`config.mk`:
```
export PLATFORM = ihp-sg13g2
export DESIGN_NAME = command_issue_fsm
export DESIGN_NICKNAME = d
export VERILOG_FILES = /design/src/rtl/command_issue_fsm_pkg.sv /design/src/rtl/command_issue_fsm_cmd_encoder.sv /design/src/rtl/command_issue_fsm.sv
export SDC_FILE = /design/constraint.sdc
export NUM_CORES = 1
export LEC_CHECK = 0
export BUFFER_PORTS_ARGS = -buffer_cell sg13g2_buf_2
export CAP_MARGIN = 20
export CELL_PAD_IN_SITES_DETAIL_PLACEMENT = 1
export CELL_PAD_IN_SITES_GLOBAL_PLACEMENT = 1
export CORE_MARGIN = 30
export CORE_UTILIZATION = 43
export CTS_CLUSTER_DIAMETER = 150
export DETAILED_ROUTE_END_ITERATION = 7
export PLACE_DENSITY_LB_ADDON = 0.12
export RECOVER_POWER = 100
export SYNTH_ARGS = -nofsm -noshare
export SYNTH_HDL_FRONTEND = slang
export SYNTH_SLANG_ARGS = --single-unit
```
`constraint.sdc`:
```
create_clock -name clk -period 2 [get_ports clk]
set_input_delay 0.1 -clock clk [delete_from_list [all_inputs] [get_ports clk]]
set_output_delay 0.1 -clock clk [all_outputs]
set_load 0.01 [all_outputs]
```
`src/rtl/command_issue_fsm_pkg.sv`:
```
// Shared definitions for the command issue FSM: opcodes, command word layout,
// FSM state encoding and counter sizing.
package command_issue_fsm_pkg;

    localparam logic [7:0] OP_STP = 8'd0;
    localparam logic [7:0] OP_EVP = 8'd1;
    localparam logic [7:0] OP_EVB = 8'd2;
    localparam logic [7:0] OP_RST = 8'd3;

    // Command word layout: {arg2[4:0], arg1[2:0], opcode[7:0]}
    localparam int CMD_OPC_LSB  = 0;
    localparam int CMD_ARG1_LSB = 8;
    localparam int CMD_ARG2_LSB = 11;
    localparam int CMD_W        = 16;

    function automatic int log2(input int value);
        int r = 0;
        while ((1 << r) < value) r++;
        return r;
    endfunction

    // Largest payload is STP with N=31, i.e. 32 words.
    localparam int MAX_PAYLOAD = 32;
    localparam int CNT_W       = log2(MAX_PAYLOAD) + 1;

    typedef logic [CNT_W-1:0] cnt_t;

    typedef enum logic [2:0] {
        S_IDLE,
        S_WR_CMD,
        S_WR_DATA,
        S_RD_WAIT,
        S_RD_EN,
        S_RD_CAP,
        S_RESP
    } state_t;

    typedef struct packed {
        logic [CMD_W-1:0] word;
        cnt_t             pay;
        cnt_t             resp;
        logic             illegal;
    } cmd_dec_t;

endpackage

```
`src/rtl/command_issue_fsm_cmd_encoder.sv`:
```
// Combinational descriptor decode: command word, payload/response counts and
// the illegal-opcode flag.
module command_issue_fsm_cmd_encoder
    import command_issue_fsm_pkg::*;
(
    input  logic [7:0] opcode,
    input  logic [2:0] arg1,
    input  logic [4:0] arg2,
    output cmd_dec_t   dec
);

    always_comb begin
        // NOTE: every field gets a default first so no path can infer a latch.
        dec = '0;
        dec.word[CMD_OPC_LSB  +: 8] = opcode;
        dec.word[CMD_ARG1_LSB +: 3] = arg1;
        dec.word[CMD_ARG2_LSB +: 5] = arg2;
        case (opcode)
            OP_STP: begin
                dec.pay  = cnt_t'(arg2) + cnt_t'(1);
                dec.resp = cnt_t'(1);
            end
            OP_EVP: begin
                dec.pay  = cnt_t'(1);
                dec.resp = cnt_t'(1);
            end
            OP_EVB: begin
                dec.pay  = cnt_t'(arg2);
                dec.resp = cnt_t'(arg2);
            end
            OP_RST: begin
                dec.pay  = '0;
                dec.resp = '0;
            end
            default: dec.illegal = 1'b1;
        endcase
    end

endmodule

```
`src/rtl/command_issue_fsm.sv`:
```
// Host-side command issuer: writes one encoded command plus its payload into
// the input FIFOs, then collects the expected result/status pairs.
module command_issue_fsm
    import command_issue_fsm_pkg::*;
#(
    parameter int word_size   = 16,
    parameter int buffer_size = 1024
) (
    input  logic                   clk,
    input  logic                   rst,
    input  logic                   host_valid,
    output logic                   host_ready,
    input  logic [7:0]             host_opcode,
    input  logic [2:0]             host_arg1,
    input  logic [4:0]             host_arg2,
    input  logic                   pl_valid,
    output logic                   pl_ready,
    input  logic [word_size-1:0]   pl_data,
    input  logic [word_size-1:0]   pop_in_fifo_command,
    input  logic [word_size-1:0]   pop_in_fifo_data,
    output logic                   wr_en_fifo_command,
    output logic                   wr_en_fifo_data,
    output logic [word_size-1:0]   command_out,
    output logic [word_size-1:0]   data_out,
    input  logic [word_size-1:0]   pop_out_fifo,
    output logic                   rd_en_output_fifo,
    input  logic [2*word_size-1:0] result_in,
    input  logic [2*word_size-1:0] status_in,
    output logic                   resp_valid,
    input  logic                   resp_ready,
    output logic [2*word_size-1:0] resp_result,
    output logic [2*word_size-1:0] resp_status,
    output logic                   busy,
    output logic                   err_opcode
);

    localparam logic [word_size-1:0] FULL_LVL = word_size'(buffer_size);

    state_t                 state_q, state_d;
    cnt_t                   pay_cnt_q, pay_cnt_d;
    cnt_t                   resp_cnt_q, resp_cnt_d;
    logic [CMD_W-1:0]       cmd_word_q, cmd_word_d;
    logic                   illegal_q, illegal_d;
    logic                   init_q;

    logic                   wr_cmd_q, wr_cmd_d;
    logic                   wr_data_q, wr_data_d;
    logic [word_size-1:0]   command_out_q, command_out_d;
    logic [word_size-1:0]   data_out_q, data_out_d;
    logic                   rd_en_q, rd_en_d;
    logic                   resp_valid_q, resp_valid_d;
    logic [2*word_size-1:0] resp_result_q, resp_result_d;
    logic [2*word_size-1:0] resp_status_q, resp_status_d;
    logic                   busy_q, busy_d;
    logic                   err_q, err_d;

    cmd_dec_t dec;
    logic     cmd_space;

    command_issue_fsm_cmd_encoder u_cmd_encoder (
        .opcode (host_opcode),
        .arg1   (host_arg1),
        .arg2   (host_arg2),
        .dec    (dec)
    );

    assign cmd_space  = pop_in_fifo_command < FULL_LVL;
    // init_q keeps host_ready low until the first clock after reset release.
    assign host_ready = init_q && (state_q == S_IDLE);
    assign pl_ready   = (state_q == S_WR_DATA) && pl_valid && (pop_in_fifo_data < FULL_LVL);

    always_comb begin
        state_d       = state_q;
        pay_cnt_d     = pay_cnt_q;
        resp_cnt_d    = resp_cnt_q;
        cmd_word_d    = cmd_word_q;
        illegal_d     = illegal_q;
        wr_cmd_d      = 1'b0;
        wr_data_d     = 1'b0;
        rd_en_d       = 1'b0;
        err_d         = 1'b0;
        command_out_d = command_out_q;
        data_out_d    = data_out_q;
        resp_result_d = resp_result_q;
        resp_status_d = resp_status_q;

        case (state_q)
            S_IDLE: begin
                if (host_ready && host_valid) begin
                    cmd_word_d = dec.word;
                    illegal_d  = dec.illegal;
                    pay_cnt_d  = dec.pay;
                    resp_cnt_d = dec.resp;
                    state_d    = S_WR_CMD;
                    if (cmd_space) begin
                        wr_cmd_d      = 1'b1;
                        command_out_d = word_size'(dec.word);
                        err_d         = dec.illegal;
                    end
                end
            end
            // The strobe is registered, so WR_CMD is left in the cycle it is high.
            S_WR_CMD: begin
                if (wr_cmd_q) begin
                    if (pay_cnt_q != '0)       state_d = S_WR_DATA;
                    else if (resp_cnt_q != '0) state_d = S_RD_WAIT;
                    else                       state_d = S_IDLE;
                end else if (cmd_space) begin
                    wr_cmd_d      = 1'b1;
                    command_out_d = word_size'(cmd_word_q);
                    err_d         = illegal_q;
                end
            end
            S_WR_DATA: begin
                if (pl_ready) begin
                    wr_data_d  = 1'b1;
                    data_out_d = pl_data;
                    pay_cnt_d  = pay_cnt_q - cnt_t'(1);
                    if (pay_cnt_q == cnt_t'(1))
                        state_d = (resp_cnt_q != '0) ? S_RD_WAIT : S_IDLE;
                end
            end
            S_RD_WAIT: begin
                if (pop_out_fifo != '0) begin
                    state_d = S_RD_EN;
                    rd_en_d = 1'b1;
                end
            end
            S_RD_EN:  state_d = S_RD_CAP;
            S_RD_CAP: begin
                resp_result_d = result_in;
                resp_status_d = status_in;
                state_d       = S_RESP;
            end
            S_RESP: begin
                if (resp_ready) begin
                    resp_cnt_d = resp_cnt_q - cnt_t'(1);
                    state_d    = (resp_cnt_q == cnt_t'(1)) ? S_IDLE : S_RD_WAIT;
                end
            end
            default: state_d = S_IDLE;
        endcase

        resp_valid_d = (state_d == S_RESP);
        busy_d       = (state_d != S_IDLE);
    end

    // NOTE: sequential state uses non-blocking assignments only, so every flop
    // samples the pre-edge values and ordering between blocks cannot matter.
    always_ff @(posedge clk or negedge rst) begin
        if (!rst) begin
            state_q       <= S_IDLE;
            pay_cnt_q     <= '0;
            resp_cnt_q    <= '0;
            cmd_word_q    <= '0;
            illegal_q     <= 1'b0;
            init_q        <= 1'b0;
            wr_cmd_q      <= 1'b0;
            wr_data_q     <= 1'b0;
            command_out_q <= '0;
            data_out_q    <= '0;
            rd_en_q       <= 1'b0;
            resp_valid_q  <= 1'b0;
            // NOTE: data registers are reset too because they are visible outputs
            // whose reset value the host relies on.
            resp_result_q <= '0;
            resp_status_q <= '0;
            busy_q        <= 1'b0;
            err_q         <= 1'b0;
        end else begin
            state_q       <= state_d;
            pay_cnt_q     <= pay_cnt_d;
            resp_cnt_q    <= resp_cnt_d;
            cmd_word_q    <= cmd_word_d;
            illegal_q     <= illegal_d;
            init_q        <= 1'b1;
            wr_cmd_q      <= wr_cmd_d;
            wr_data_q     <= wr_data_d;
            command_out_q <= command_out_d;
            data_out_q    <= data_out_d;
            rd_en_q       <= rd_en_d;
            resp_valid_q  <= resp_valid_d;
            resp_result_q <= resp_result_d;
            resp_status_q <= resp_status_d;
            busy_q        <= busy_d;
            err_q         <= err_d;
        end
    end

    assign wr_en_fifo_command = wr_cmd_q;
    assign wr_en_fifo_data    = wr_data_q;
    assign command_out        = command_out_q;
    assign data_out           = data_out_q;
    assign rd_en_output_fifo  = rd_en_q;
    assign resp_valid         = resp_valid_q;
    assign resp_result        = resp_result_q;
    assign resp_status        = resp_status_q;
    assign busy               = busy_q;
    assign err_opcode         = err_q;

endmodule

```
==> impl_metrics.tcl, run 1 <==
set metrics [dict create \
    antenna_cells 0 \
    ir_drop_mv 6.40 \
    min_delay_path_depth 5 \
    wl_metal2_um 18500 \
    seqPwrFrac_pct 48.0 \
    syn_nets 593 \
    finalHoldViolCount 0 \
    clk_latency_ns 0.37 \
    grt_pass1_vias 5525 \
    cp_max_fo 8 \
    netlist_instances 444 \
    final_nets 998 \
    crit_path_start_kind "flip-flop" \
    reg2reg_from "state_q[2]$_DFF_PN0_" \
    min_from "pop_out_fifo[4]" \
    synthFlopType "dfrbpq_1" \
    fp.dieW_um 219 \
    synth_area_leaders "dfrbpq_1 61%, mux2_1 21%, o21ai_1 2.1%" \
    end_kind "output port" \
    initial_core_util_pct 44.2 \
    top_layer "Metal4" \
    syn_to_final_growth_pct 46.8 \
    crit_type "reg -> out" \
    cts_resized 0 \
    power_frac_comb_pct 23.1 \
    h-tree-depth 5 \
    slew_headroom_pct 84.5 \
    ioPinCount 253 \
    cts.clk_slew.worst_paths_ns 0.02 \
    place_congestion 0.604 \
    layout-drive-gt1-share_pct 21.4 \
    status "finished, violations left" \
    grt_max_degree 17 \
    power.share.clock_pct 28.9 \
    detail-route-antenna-nets 0 \
    grt_util_all_layers_pct 9.02 \
    synth_top_area_cell "dfrbpq_1" \
    cts-root-buf "buf_8" \
    rr_worst_depth 6 \
    worst_slew_pin_slew_ns 0.388 \
    clock-sinks 135 \
    yosysSeqAreaShare_pct 61.2 \
    antenna_found_initial 0 \
    finalSetupViolations 0 \
    hold_class "in -> reg" \
    drv_fanout 1 \
    failed_checks "fanout limit" \
    critPathArrivalTime_ns 1.54 \
    routedWlPerCell_um 38.3 \
    p_int_mw 8.95 \
    hpwl_um 23200 \
    numCtsBuffers 49 \
    dr_wl_metal4_um 190 \
    cts_tree "done" \
    dieArea_sq_um 47800 \
    finalMaxSlewViolations 0 \
    std_cell_rows 41 \
    max_cap_violations 0 \
    required_ns 1.90 \
    setup_tns_ns 0 \
    syn_area_per_cell_sq_um 24.3 \
    p_leak_nw 608 \
    fillerInstances 1420 \
    ys_warn_count 1 \
    core_sq_um 24500 \
    metal3_wirelength_um 14000 \
    drc_errors 0 \
    grt_remaining_overflow 0 \
    fmax_mhz 612 \
    ys_seq_elements 135 \
    drt_iter0_markers 224 \
    power_density_nw_per_um2 737 \
    power.total_mw 11.7 \
    num_vias 5036 \
    period_share_pct 81.8 \
    viasPerCell 5.90 \
    power.share.switching_pct 23.5 \
    rsz0062_at_grt "false" \
    clock_path_buffers 3 \
    taps 0 \
    yosysTopAreaCellShare_pct 61.2 \
    routed_wl_um 32700 \
    synth_area_sq_um 10800 \
    yosys.cell_types.count 35 \
    holdPathEnd "rd_en_output_fifo$_DFF_PN0_" \
    die_y_um 219 \
    grt_pass1_wl_um 47400 \
    r2r-end "command_out[6]$_DFFE_PN0P_" \
    switching_power_mw 2.75 \
    rrSetupSlack_ns 0.47 \
    worst_clock_skew_ns 0.0165 \
    post-route-min-period_ns 1.64 \
    drt-pass1-iter-count 4 \
    io_buffers 232 \
]
[cell type report]
cell class | count | area (sq um) | area share [%]
sequential | 135 | 6610 | 41.7
timing repair buffer | 381 | 3910 | 24.7
multi-input combinational | 273 | 3750 | 23.6
clock buffer | 49 | 1500 | 9.48
inverter | 8 | 43.5 | 0.274
clock inverter | 7 | 38.1 | 0.240
tie | 1 | 7.26 | 0.0457
[per-layer routing]
layer	track usage, %	vias up
Metal4	0	0
Metal1	-	2517
Metal5	0	-
Metal3	13.9	46
Metal2	23.2	2473
[critical path, cell delays in order (launching register included)]
cell,delay [ns]
dfrbpq_1,0.23
nor2b_1,0.20
nand2b_2,0.10
nor2_1,0.24
buf_1,0.25
buf_1,0.16
[registers in the layout, indices dropped and copies added, names as in the netlist]
| name | flops |
|---|---|
| busy | 1 |
| cmd_word_q | 16 |
| command_out | 16 |
| data_out | 16 |
| err_opcode | 1 |
| illegal_q | 1 |
| init_q | 1 |
| pay_cnt_q | 6 |
| rd_en_output_fifo | 1 |
| resp_cnt_q | 6 |
| resp_result | 32 |
| resp_status | 32 |
| resp_valid | 1 |
| state_q | 3 |
| wr_en_fifo_command | 1 |
| wr_en_fifo_data | 1 |
[synthesized netlist by cell type, types with 4 or more instances]
| library cell | n |
|---|---|
| nor4_1 | 10 |
| mux2_1 | 127 |
| nor2b_1 | 6 |
| buf_2 | 10 |
| dfrbpq_1 | 135 |
| and2_1 | 10 |
| nand3_1 | 7 |
| buf_1 | 4 |
| inv_1 | 8 |
| or2_1 | 4 |
| buf_8 | 4 |
| nand2b_1 | 7 |
| a21oi_1 | 9 |
| nor2_1 | 15 |
| nor4_2 | 4 |
| buf_4 | 8 |
| a22oi_1 | 6 |
| nand2_1 | 13 |
| o21ai_1 | 25 |
[cells in the final DEF, fill, tap and decap left out, types with 4 or more instances in the layout]
cell type      count
a21oi_1            9
a22oi_1            6
and2_1            10
buf_1            153
buf_16            16
buf_2            127
buf_8             33
dfrbpq_1         135
dlygate4sd3_1    101
inv_1             15
mux2_1           127
nand2_1           13
nand2b_1           8
nand3_1            7
nor2_1            15
nor2b_1            7
nor4_1            11
o21ai_1           25
or2_1              4
[power groups by stage]
stage               Clock, mW  Combinational (mW)  Sequential, mW
global placement            0                2.65            5.56
floorplan                   0                1.49            5.66
finish                   3.38                2.70            5.62
global route             3.55                2.96            5.70
CTS                      3.39                2.86            5.60
detailed placement          0                2.69            5.61
[worst max-delay path by stage]
stage,start,to,depth (start not counted)
floorplan,state_q[0]$_DFF_PN0_,pay_cnt_q[0]$_DFFE_PN0P_,8
global placement,state_q[0]$_DFF_PN0_,command_out[7]$_DFFE_PN0P_,5
detailed placement,state_q[0]$_DFF_PN0_,command_out[9]$_DFFE_PN0P_,5
CTS,state_q[1]$_DFF_PN0_,pl_ready,5
global route,state_q[2]$_DFF_PN0_,pl_ready,5
finish,state_q[1]$_DFF_PN0_,pl_ready,5
[through the flow]
stage	util, %	instances	instance area [sq um]	setup WS, ns	hold slack [ns]
CTS	65.7	854	16100	0.391	0.0340
global placement	52.7	697	12900	0.549	0.275
detailed placement	52.7	697	12900	0.491	0.288
global route	64.8	854	15900	0.239	0.0775
finish	64.8	854	15900	0.365	0.0461
floorplan	-	444	10800	0.915	0.197
[timing repair]
item                      in CTS  in global routing
hold endpoints to repair     103                  0
hold buffers                 101                  0
setup buffers                  0                  0
[kinds of logic (layout without fill, tap and decap cells)]
| kind of cell | after synthesis | count (layout) | synth area share [%] |
|---|---|---|---|
| simple gates | 95 | 95 | 8.66 |
| compound gates | 46 | 46 | 4.21 |
| flops | 135 | 135 | 61.2 |
| other cells | 1 | 1 | 0.0671 |
| xor+xnor | 5 | 5 | 0.671 |
| buf+inv | 35 | 445 | 3.88 |
| mux | 127 | 127 | 21.3 |
Note: power is estimated with default switching activity, not from simulation.
==> run 2, diff against run 1 <==
ABC_AREA = 1   (was default)
CORE_UTILIZATION = 40   (was 43)
clock period = 1.7 ns   (was 2 ns; I/O delays follow)
==> run 2 against run 1 <==
Compared with the run above:
- the run still ends with fanout limit unresolved
- final cell count up 14%
- count of clock-buffer cells in the layout is the same
- total power rose by 17%
- critical path depth did not move
- setup slack lost 0.22 ns
- clock power grew 19%
- wire length increased by 7.4%
- via count rose by 11%
- sequential share of layout area decreased by 0.91 points
- clock skew fell by 0.0069 ns
- non-clock buffer count increased by 14
- largest cell class unchanged
==> impl_metrics.tcl, run 2 <==
set metrics [dict create \
    slew_headroom_pct 87.3 \
    yosys.cell_types.count 31 \
    grt_max_degree 17 \
    detail-route-antenna-nets 0 \
    critPathArrivalTime_ns 1.47 \
    dr_wl_metal4_um 305 \
    metal3_wirelength_um 15800 \
    dp_slack_ns 0.195 \
    io_buffers 232 \
    clk_latency_ns 0.38 \
    ys_warn_count 1 \
    period_share_pct 91.6 \
    die_y_um 226 \
    initial_core_util_pct 41.0 \
    instances_no_fill 977 \
    numCtsBuffers 49 \
    place_congestion 0.612 \
    crit_path_start_kind "flip-flop" \
    crit_type "reg -> out" \
    dieArea_sq_um 51200 \
    worstSetupStartpoint "state_q[1]$_DFF_PN0_" \
    worst_slew_pin_slew_ns 0.319 \
    synth_area_sq_um 11100 \
    hold_ws_ns 0.0697 \
    drc_errors 0 \
    post-route-min-period_ns 1.56 \
    netlist_instances 552 \
    power_density_nw_per_um2 846 \
    worst_slack_ns 0.143 \
    worstPathCellList "nand3_1 > nor3_2 > buf_1 > buf_2 > buf_1" \
    finalHoldViolCount 0 \
    grt_pass1_vias 6186 \
    ys_top_cells_by_count "135 x dfrbpq_1, 84 x nand2_1, 80 x mux2_1, 46 x o21ai_1, 42 x nor2_1" \
    rrSetupSlack_ns 0.19 \
    reg2reg_from "state_q[1]$_DFF_PN0_" \
    timing.critical_path.buf_inv 3 \
    max_cap_violations 0 \
    grt_remaining_overflow 0 \
    status "finished, violations left" \
    ys_seq_elements 135 \
    antenna_found_initial 0 \
    p_leak_nw 718 \
    cts-root-buf "buf_8" \
    wl_metal2_um 19000 \
    fillerInstances 1697 \
    synth_top_area_cell "dfrbpq_1" \
    slowest_delay_ns 0.25 \
    min_from "pop_in_fifo_command[11]" \
    setup_tns_ns 0 \
    drt_iter0_markers 261 \
    critical-path-top-delay-family "buffers and inverters" \
    finalSetupViolations 0 \
    cts_tree "done" \
    yosysTopAreaCellShare_pct 59.7 \
    cp_max_fo 8 \
    cp_common_cell "buf_1" \
    rsz0062_at_grt "false" \
    syn_nets 701 \
    final_cell_mix "167 x buf_1, 135 x dfrbpq_1, 128 x buf_2" \
    yosysSeqAreaShare_pct 59.7 \
    drv_fanout 1 \
    worst_clock_skew_ns 0.00962 \
    routedWlPerCell_um 35.9 \
    viasPerCell 5.70 \
    power.total_mw 13.7 \
    ir_drop_mv 10.8 \
    final_nets 1121 \
    antenna_cells 0 \
    synth_area_leaders "dfrbpq_1 60%, mux2_1 13%, nand2_1 5.5%" \
    fp.dieW_um 226 \
    hold_class "in -> reg" \
    final_common_cell "buf_1" \
    routed_wl_um 35100 \
    syn_area_per_cell_sq_um 20.1 \
    failed_checks "fanout limit" \
    fmax_mhz 642 \
    synthFlopType "dfrbpq_1" \
    h-tree-depth 5 \
    grt_util_all_layers_pct 9.07 \
    grt_pass1_wl_um 51000 \
    finalMaxSlewViolations 0 \
    clock-sinks 135 \
    taps 0 \
    layout-drive-gt1-share_pct 21.3 \
    cts.clk_slew.worst_paths_ns 0.03 \
    cp_slowest_cell "dfrbpq_1" \
    end_kind "output port" \
    clock_path_buffers 3 \
    core_sq_um 27000 \
    synth_most_common_cell "dfrbpq_1" \
    hpwl_um 25100 \
    drt-pass1-iter-count 4 \
    syn_to_final_growth_pct 46.5 \
    num_vias 5569 \
    std_cell_rows 43 \
    dp_cells 821 \
    ioPinCount 253 \
    required_ns 1.62 \
    postCtsSetupRepairBufs 0 \
]
==> run 2: cell count changes in the layout (fill, tap and decap cells not counted), sizes merged, moves of 4 or more <==
cell | before | now
and2 | 10 | 1
and3 | 4 | 0
inv | 15 | 50
nor2 | 17 | 53
nand3 | 7 | 16
a22oi | 6 | 1
a21oi | 9 | 34
mux2 | 127 | 80
buf | 329 | 344
nor4 | 14 | 2
nor3 | 3 | 9
nand2 | 13 | 85
o21ai | 25 | 46
==> run 2: through the flow <==
stage / area, sq um / utilization [%]
after floorplan: 11100 / -
after global placement: 13300 / 49.2
after detailed placement: 13300 / 49.2
after CTS: 16500 / 61.0
after global routing: 16200 / 60.1
final: 16200 / 60.1
==> run 2: cell type report <==
class                   instances  area, sq um  area share, %
flip-flops and latches        135         6610           40.8
multi-input cells             347         3790           23.4
inverters                      43          259           1.60
clock inverters                 7         38.1          0.235
tie cells                       1         7.26         0.0447
clock buffers                  49         1500           9.27
repair buffers                395         4010           24.7
==> run 2: path summary, 6_finish.rpt <==
path | endpoint | cells past startpoint
setup / recovery | pl_ready | 5
hold / removal | wr_en_fifo_command$_DFF_PN0_ | 4
setup reg to reg | command_out[9]$_DFFE_PN0P_ | 8
hold reg to reg | illegal_q$_DFFE_PN0P_ | 2
max in group asynchronous | resp_status[3]$_DFFE_PN0P_ | 4
min in group asynchronous | resp_cnt_q[3]$_DFFE_PN0P_ | 2
==> run 2: cells by family after synthesis <==
| kind of cell | synth area share [%] |
|---|---|
| AND/OR/NAND/NOR | 13.5 |
| flip-flops | 59.7 |
| AO/OA/AOI/OAI | 7.60 |
| multiplexers | 13.1 |
| buffers and inverters | 5.65 |
| XOR/XNOR | 0.393 |
| other | 0.0655 |
==> run 2: what timing repair did <==
action / CTS / global route
gates resized for setup: 0 / 1
endpoints found under the setup margin: 0 / 1
hold buffers: 100 / 0
endpoints found under the hold margin: 109 / 0
==> run 2: report_power, final <==
group	switching, mW	total [mW]	internal [mW]
registers	0.457	6.50	6.04
clock network	1.21	4.01	2.80
logic	1.77	3.21	1.45
==> run 2: layer usage <==
metal | share of wire [%] | global-route usage, % | vias to the layer above
Metal3 | 45 | 14.5 | 46
Metal1 | - | - | 2786
Metal4 | 0.87 | 0.0511 | 2
Metal5 | 0.026 | 0 | -
Metal2 | 54 | 22.6 | 2735
==> run 2: worst min-delay path, cell delays in order <==
cell and delay (ns):
buf_2 0.05, nor4_1 0.03, nand2_1 0.07, a21oi_1 0.13
==> run 3, diff against run 2 <==
MAX_ROUTING_LAYER = Metal4   (was default)
==> run 3 against run 2 <==
Compared with the run above:
- the run still ends with fanout limit unresolved
- sequential share of layout area hardly changed
- largest power group unchanged
- worst hold slack worse by 0.0015 ns
- core utilization about the same
- critical path depth stayed put
- fmax is 0.48% lower
- critical endpoint unchanged
==> impl_metrics.tcl, run 3 (synthesized netlist as in run 2, its figures left out) <==
set metrics [dict create \
    layout-drive-gt1-share_pct 21.2 \
    power.total_mw 13.7 \
    post-route-min-period_ns 1.56 \
    detail-route-antenna-nets 0 \
    syn_to_final_growth_pct 46.5 \
    instances_no_fill 977 \
    max_cap_violations 0 \
    finalMaxSlewViolations 0 \
    status "finished, violations left" \
    h-tree-depth 5 \
    cts-root-buf "buf_8" \
    hpwl_um 25100 \
    final_cell_mix "167 x buf_1, 135 x dfrbpq_1, 128 x buf_2" \
    dp_cells 821 \
    drc_errors 0 \
    dieArea_sq_um 51200 \
    slowest_delay_ns 0.25 \
    power_density_nw_per_um2 847 \
    grt_max_degree 17 \
    p_leak_nw 718 \
    cp_common_cell "buf_1" \
    worst_slew_pin_slew_ns 0.322 \
    multi_input_area_sq_um 3790 \
    fmax_mhz 639 \
    place_congestion 0.769 \
    grt_remaining_overflow 0 \
    drt_iter0_markers 232 \
    antenna_found_initial 0 \
    crit_path_start_kind "flip-flop" \
    seqCellArea_sq_um 6610 \
    antenna_cells 0 \
    fillerInstances 1698 \
    taps 0 \
    worst_clock_skew_ns 0.00477 \
    core_sq_um 27000 \
    final_core_util_pct 60.1 \
    clock-sinks 135 \
    worstPathCellList "nand3_1 > nor3_2 > buf_1 > buf_2 > buf_1" \
    period_share_pct 92.0 \
    grt_util_all_layers_pct 12.6 \
    final_nets 1121 \
    final_common_cell "buf_1" \
    std_cell_rows 43 \
    critPathArrivalTime_ns 1.48 \
    cp_max_fo 8 \
    clk_latency_ns 0.37 \
    crit_type "reg -> out" \
    ir_drop_mv 10.8 \
    initial_core_util_pct 41.0 \
    drt-pass1-iter-count 4 \
    worst_slack_ns 0.135 \
    drv_fanout 1 \
    failed_checks "fanout limit" \
    finalHoldViolCount 0 \
    cts_tree "done" \
    slew_headroom_pct 87.1 \
    fp.dieW_um 226 \
    grt_pass1_wl_um 51200 \
    postCtsSetupRepairBufs 0 \
    routed_wl_um 35200 \
    cts.clk_slew.worst_paths_ns 0.03 \
    timing.critical_path.buf_inv 3 \
    routedWlPerCell_um 36.0 \
    viasPerCell 5.64 \
    die_y_um 226 \
    io_buffers 232 \
    finalSetupViolations 0 \
    num_vias 5510 \
    grt_pass1_vias 6209 \
    critical-path-top-delay-family "buffers and inverters" \
    ioPinCount 253 \
    rsz0062_at_grt "false" \
    numCtsBuffers 49 \
    required_ns 1.62 \
    clock_path_buffers 3 \
    dp_slack_ns 0.195 \
    cp_slowest_cell "dfrbpq_1" \
    end_kind "output port" \
    setup_tns_ns 0 \
    hold_class "in -> reg" \
]
==> run 3: cell types whose count changed in the layout (fill, tap and decap cells not counted) <==
cell    before  now
nor2_1      48   49
nor2_2       5    4
==> run 3: routing by layer <==
layer	global-route usage (%)	vias to the layer above	wire, um
Metal1	-	2776	-
Metal2	22.5	2699	19200
Metal3	14.6	35	15800
Metal4	0	0	120
Metal5	-	-	0
==> run 3: cell type report <==
class,instances,share of cell area (%)
repair buffers,395,24.7
multi-input cells,347,23.4
clock buffers,49,9.27
inverters,43,1.60
tie cells,1,0.0447
flip-flops and latches,135,40.8
clock inverters,7,0.235
==> run 3: report_power, final <==
part           internal, mW  switching (mW)
logic                  1.45            1.77
registers              6.04           0.458
clock network          2.80            1.22
==> run 3: final timing paths <==
| check | start | end | slack (ns) | cells past startpoint |
|---|---|---|---|---|
| max | state_q[1]$_DFF_PN0_ | pl_ready | 0.14 | 5 |
| min | pop_in_fifo_command[11] | wr_en_fifo_command$_DFF_PN0_ | 0.07 | 4 |
| max reg2reg | state_q[1]$_DFF_PN0_ | command_out[9]$_DFFE_PN0P_ | 0.20 | 8 |
| min reg2reg | illegal_q$_DFFE_PN0P_ | illegal_q$_DFFE_PN0P_ | 0.30 | 2 |
| max in group asynchronous | rst | resp_status[3]$_DFFE_PN0P_ | 0.89 | 4 |
| min in group asynchronous | rst | resp_cnt_q[3]$_DFFE_PN0P_ | 0.17 | 2 |
==> run 3: metrics by stage <==
| stage | area (sq um) | hold slack (ns) |
|---|---|---|
| 2_1_floorplan | 11100 | 0.182 |
| 3_3_place_gp | 13300 | 0.263 |
| 3_5_place_dp | 13300 | 0.264 |
| 4_1_cts | 16500 | 0.0250 |
| 5_1_grt | 16200 | 0.0926 |
| 6_report | 16200 | 0.0682 |
==> run 3: worst reg2reg max path, stage delays in order (launching register included) <==
cell and delay (ns):
dfrbpq_1 0.23, inv_4 0.05, nand3_1 0.12, nor3_2 0.23, inv_2 0.06, a21oi_1 0.27
buf_1 0.26, nor2_1 0.09, a21oi_2 0.07
==> run 3: what timing repair did <==
item	CTS	global route
gates resized for setup	0	1
endpoints found under the setup margin	0	1
hold endpoints to repair	109	0
hold buffers	100	0
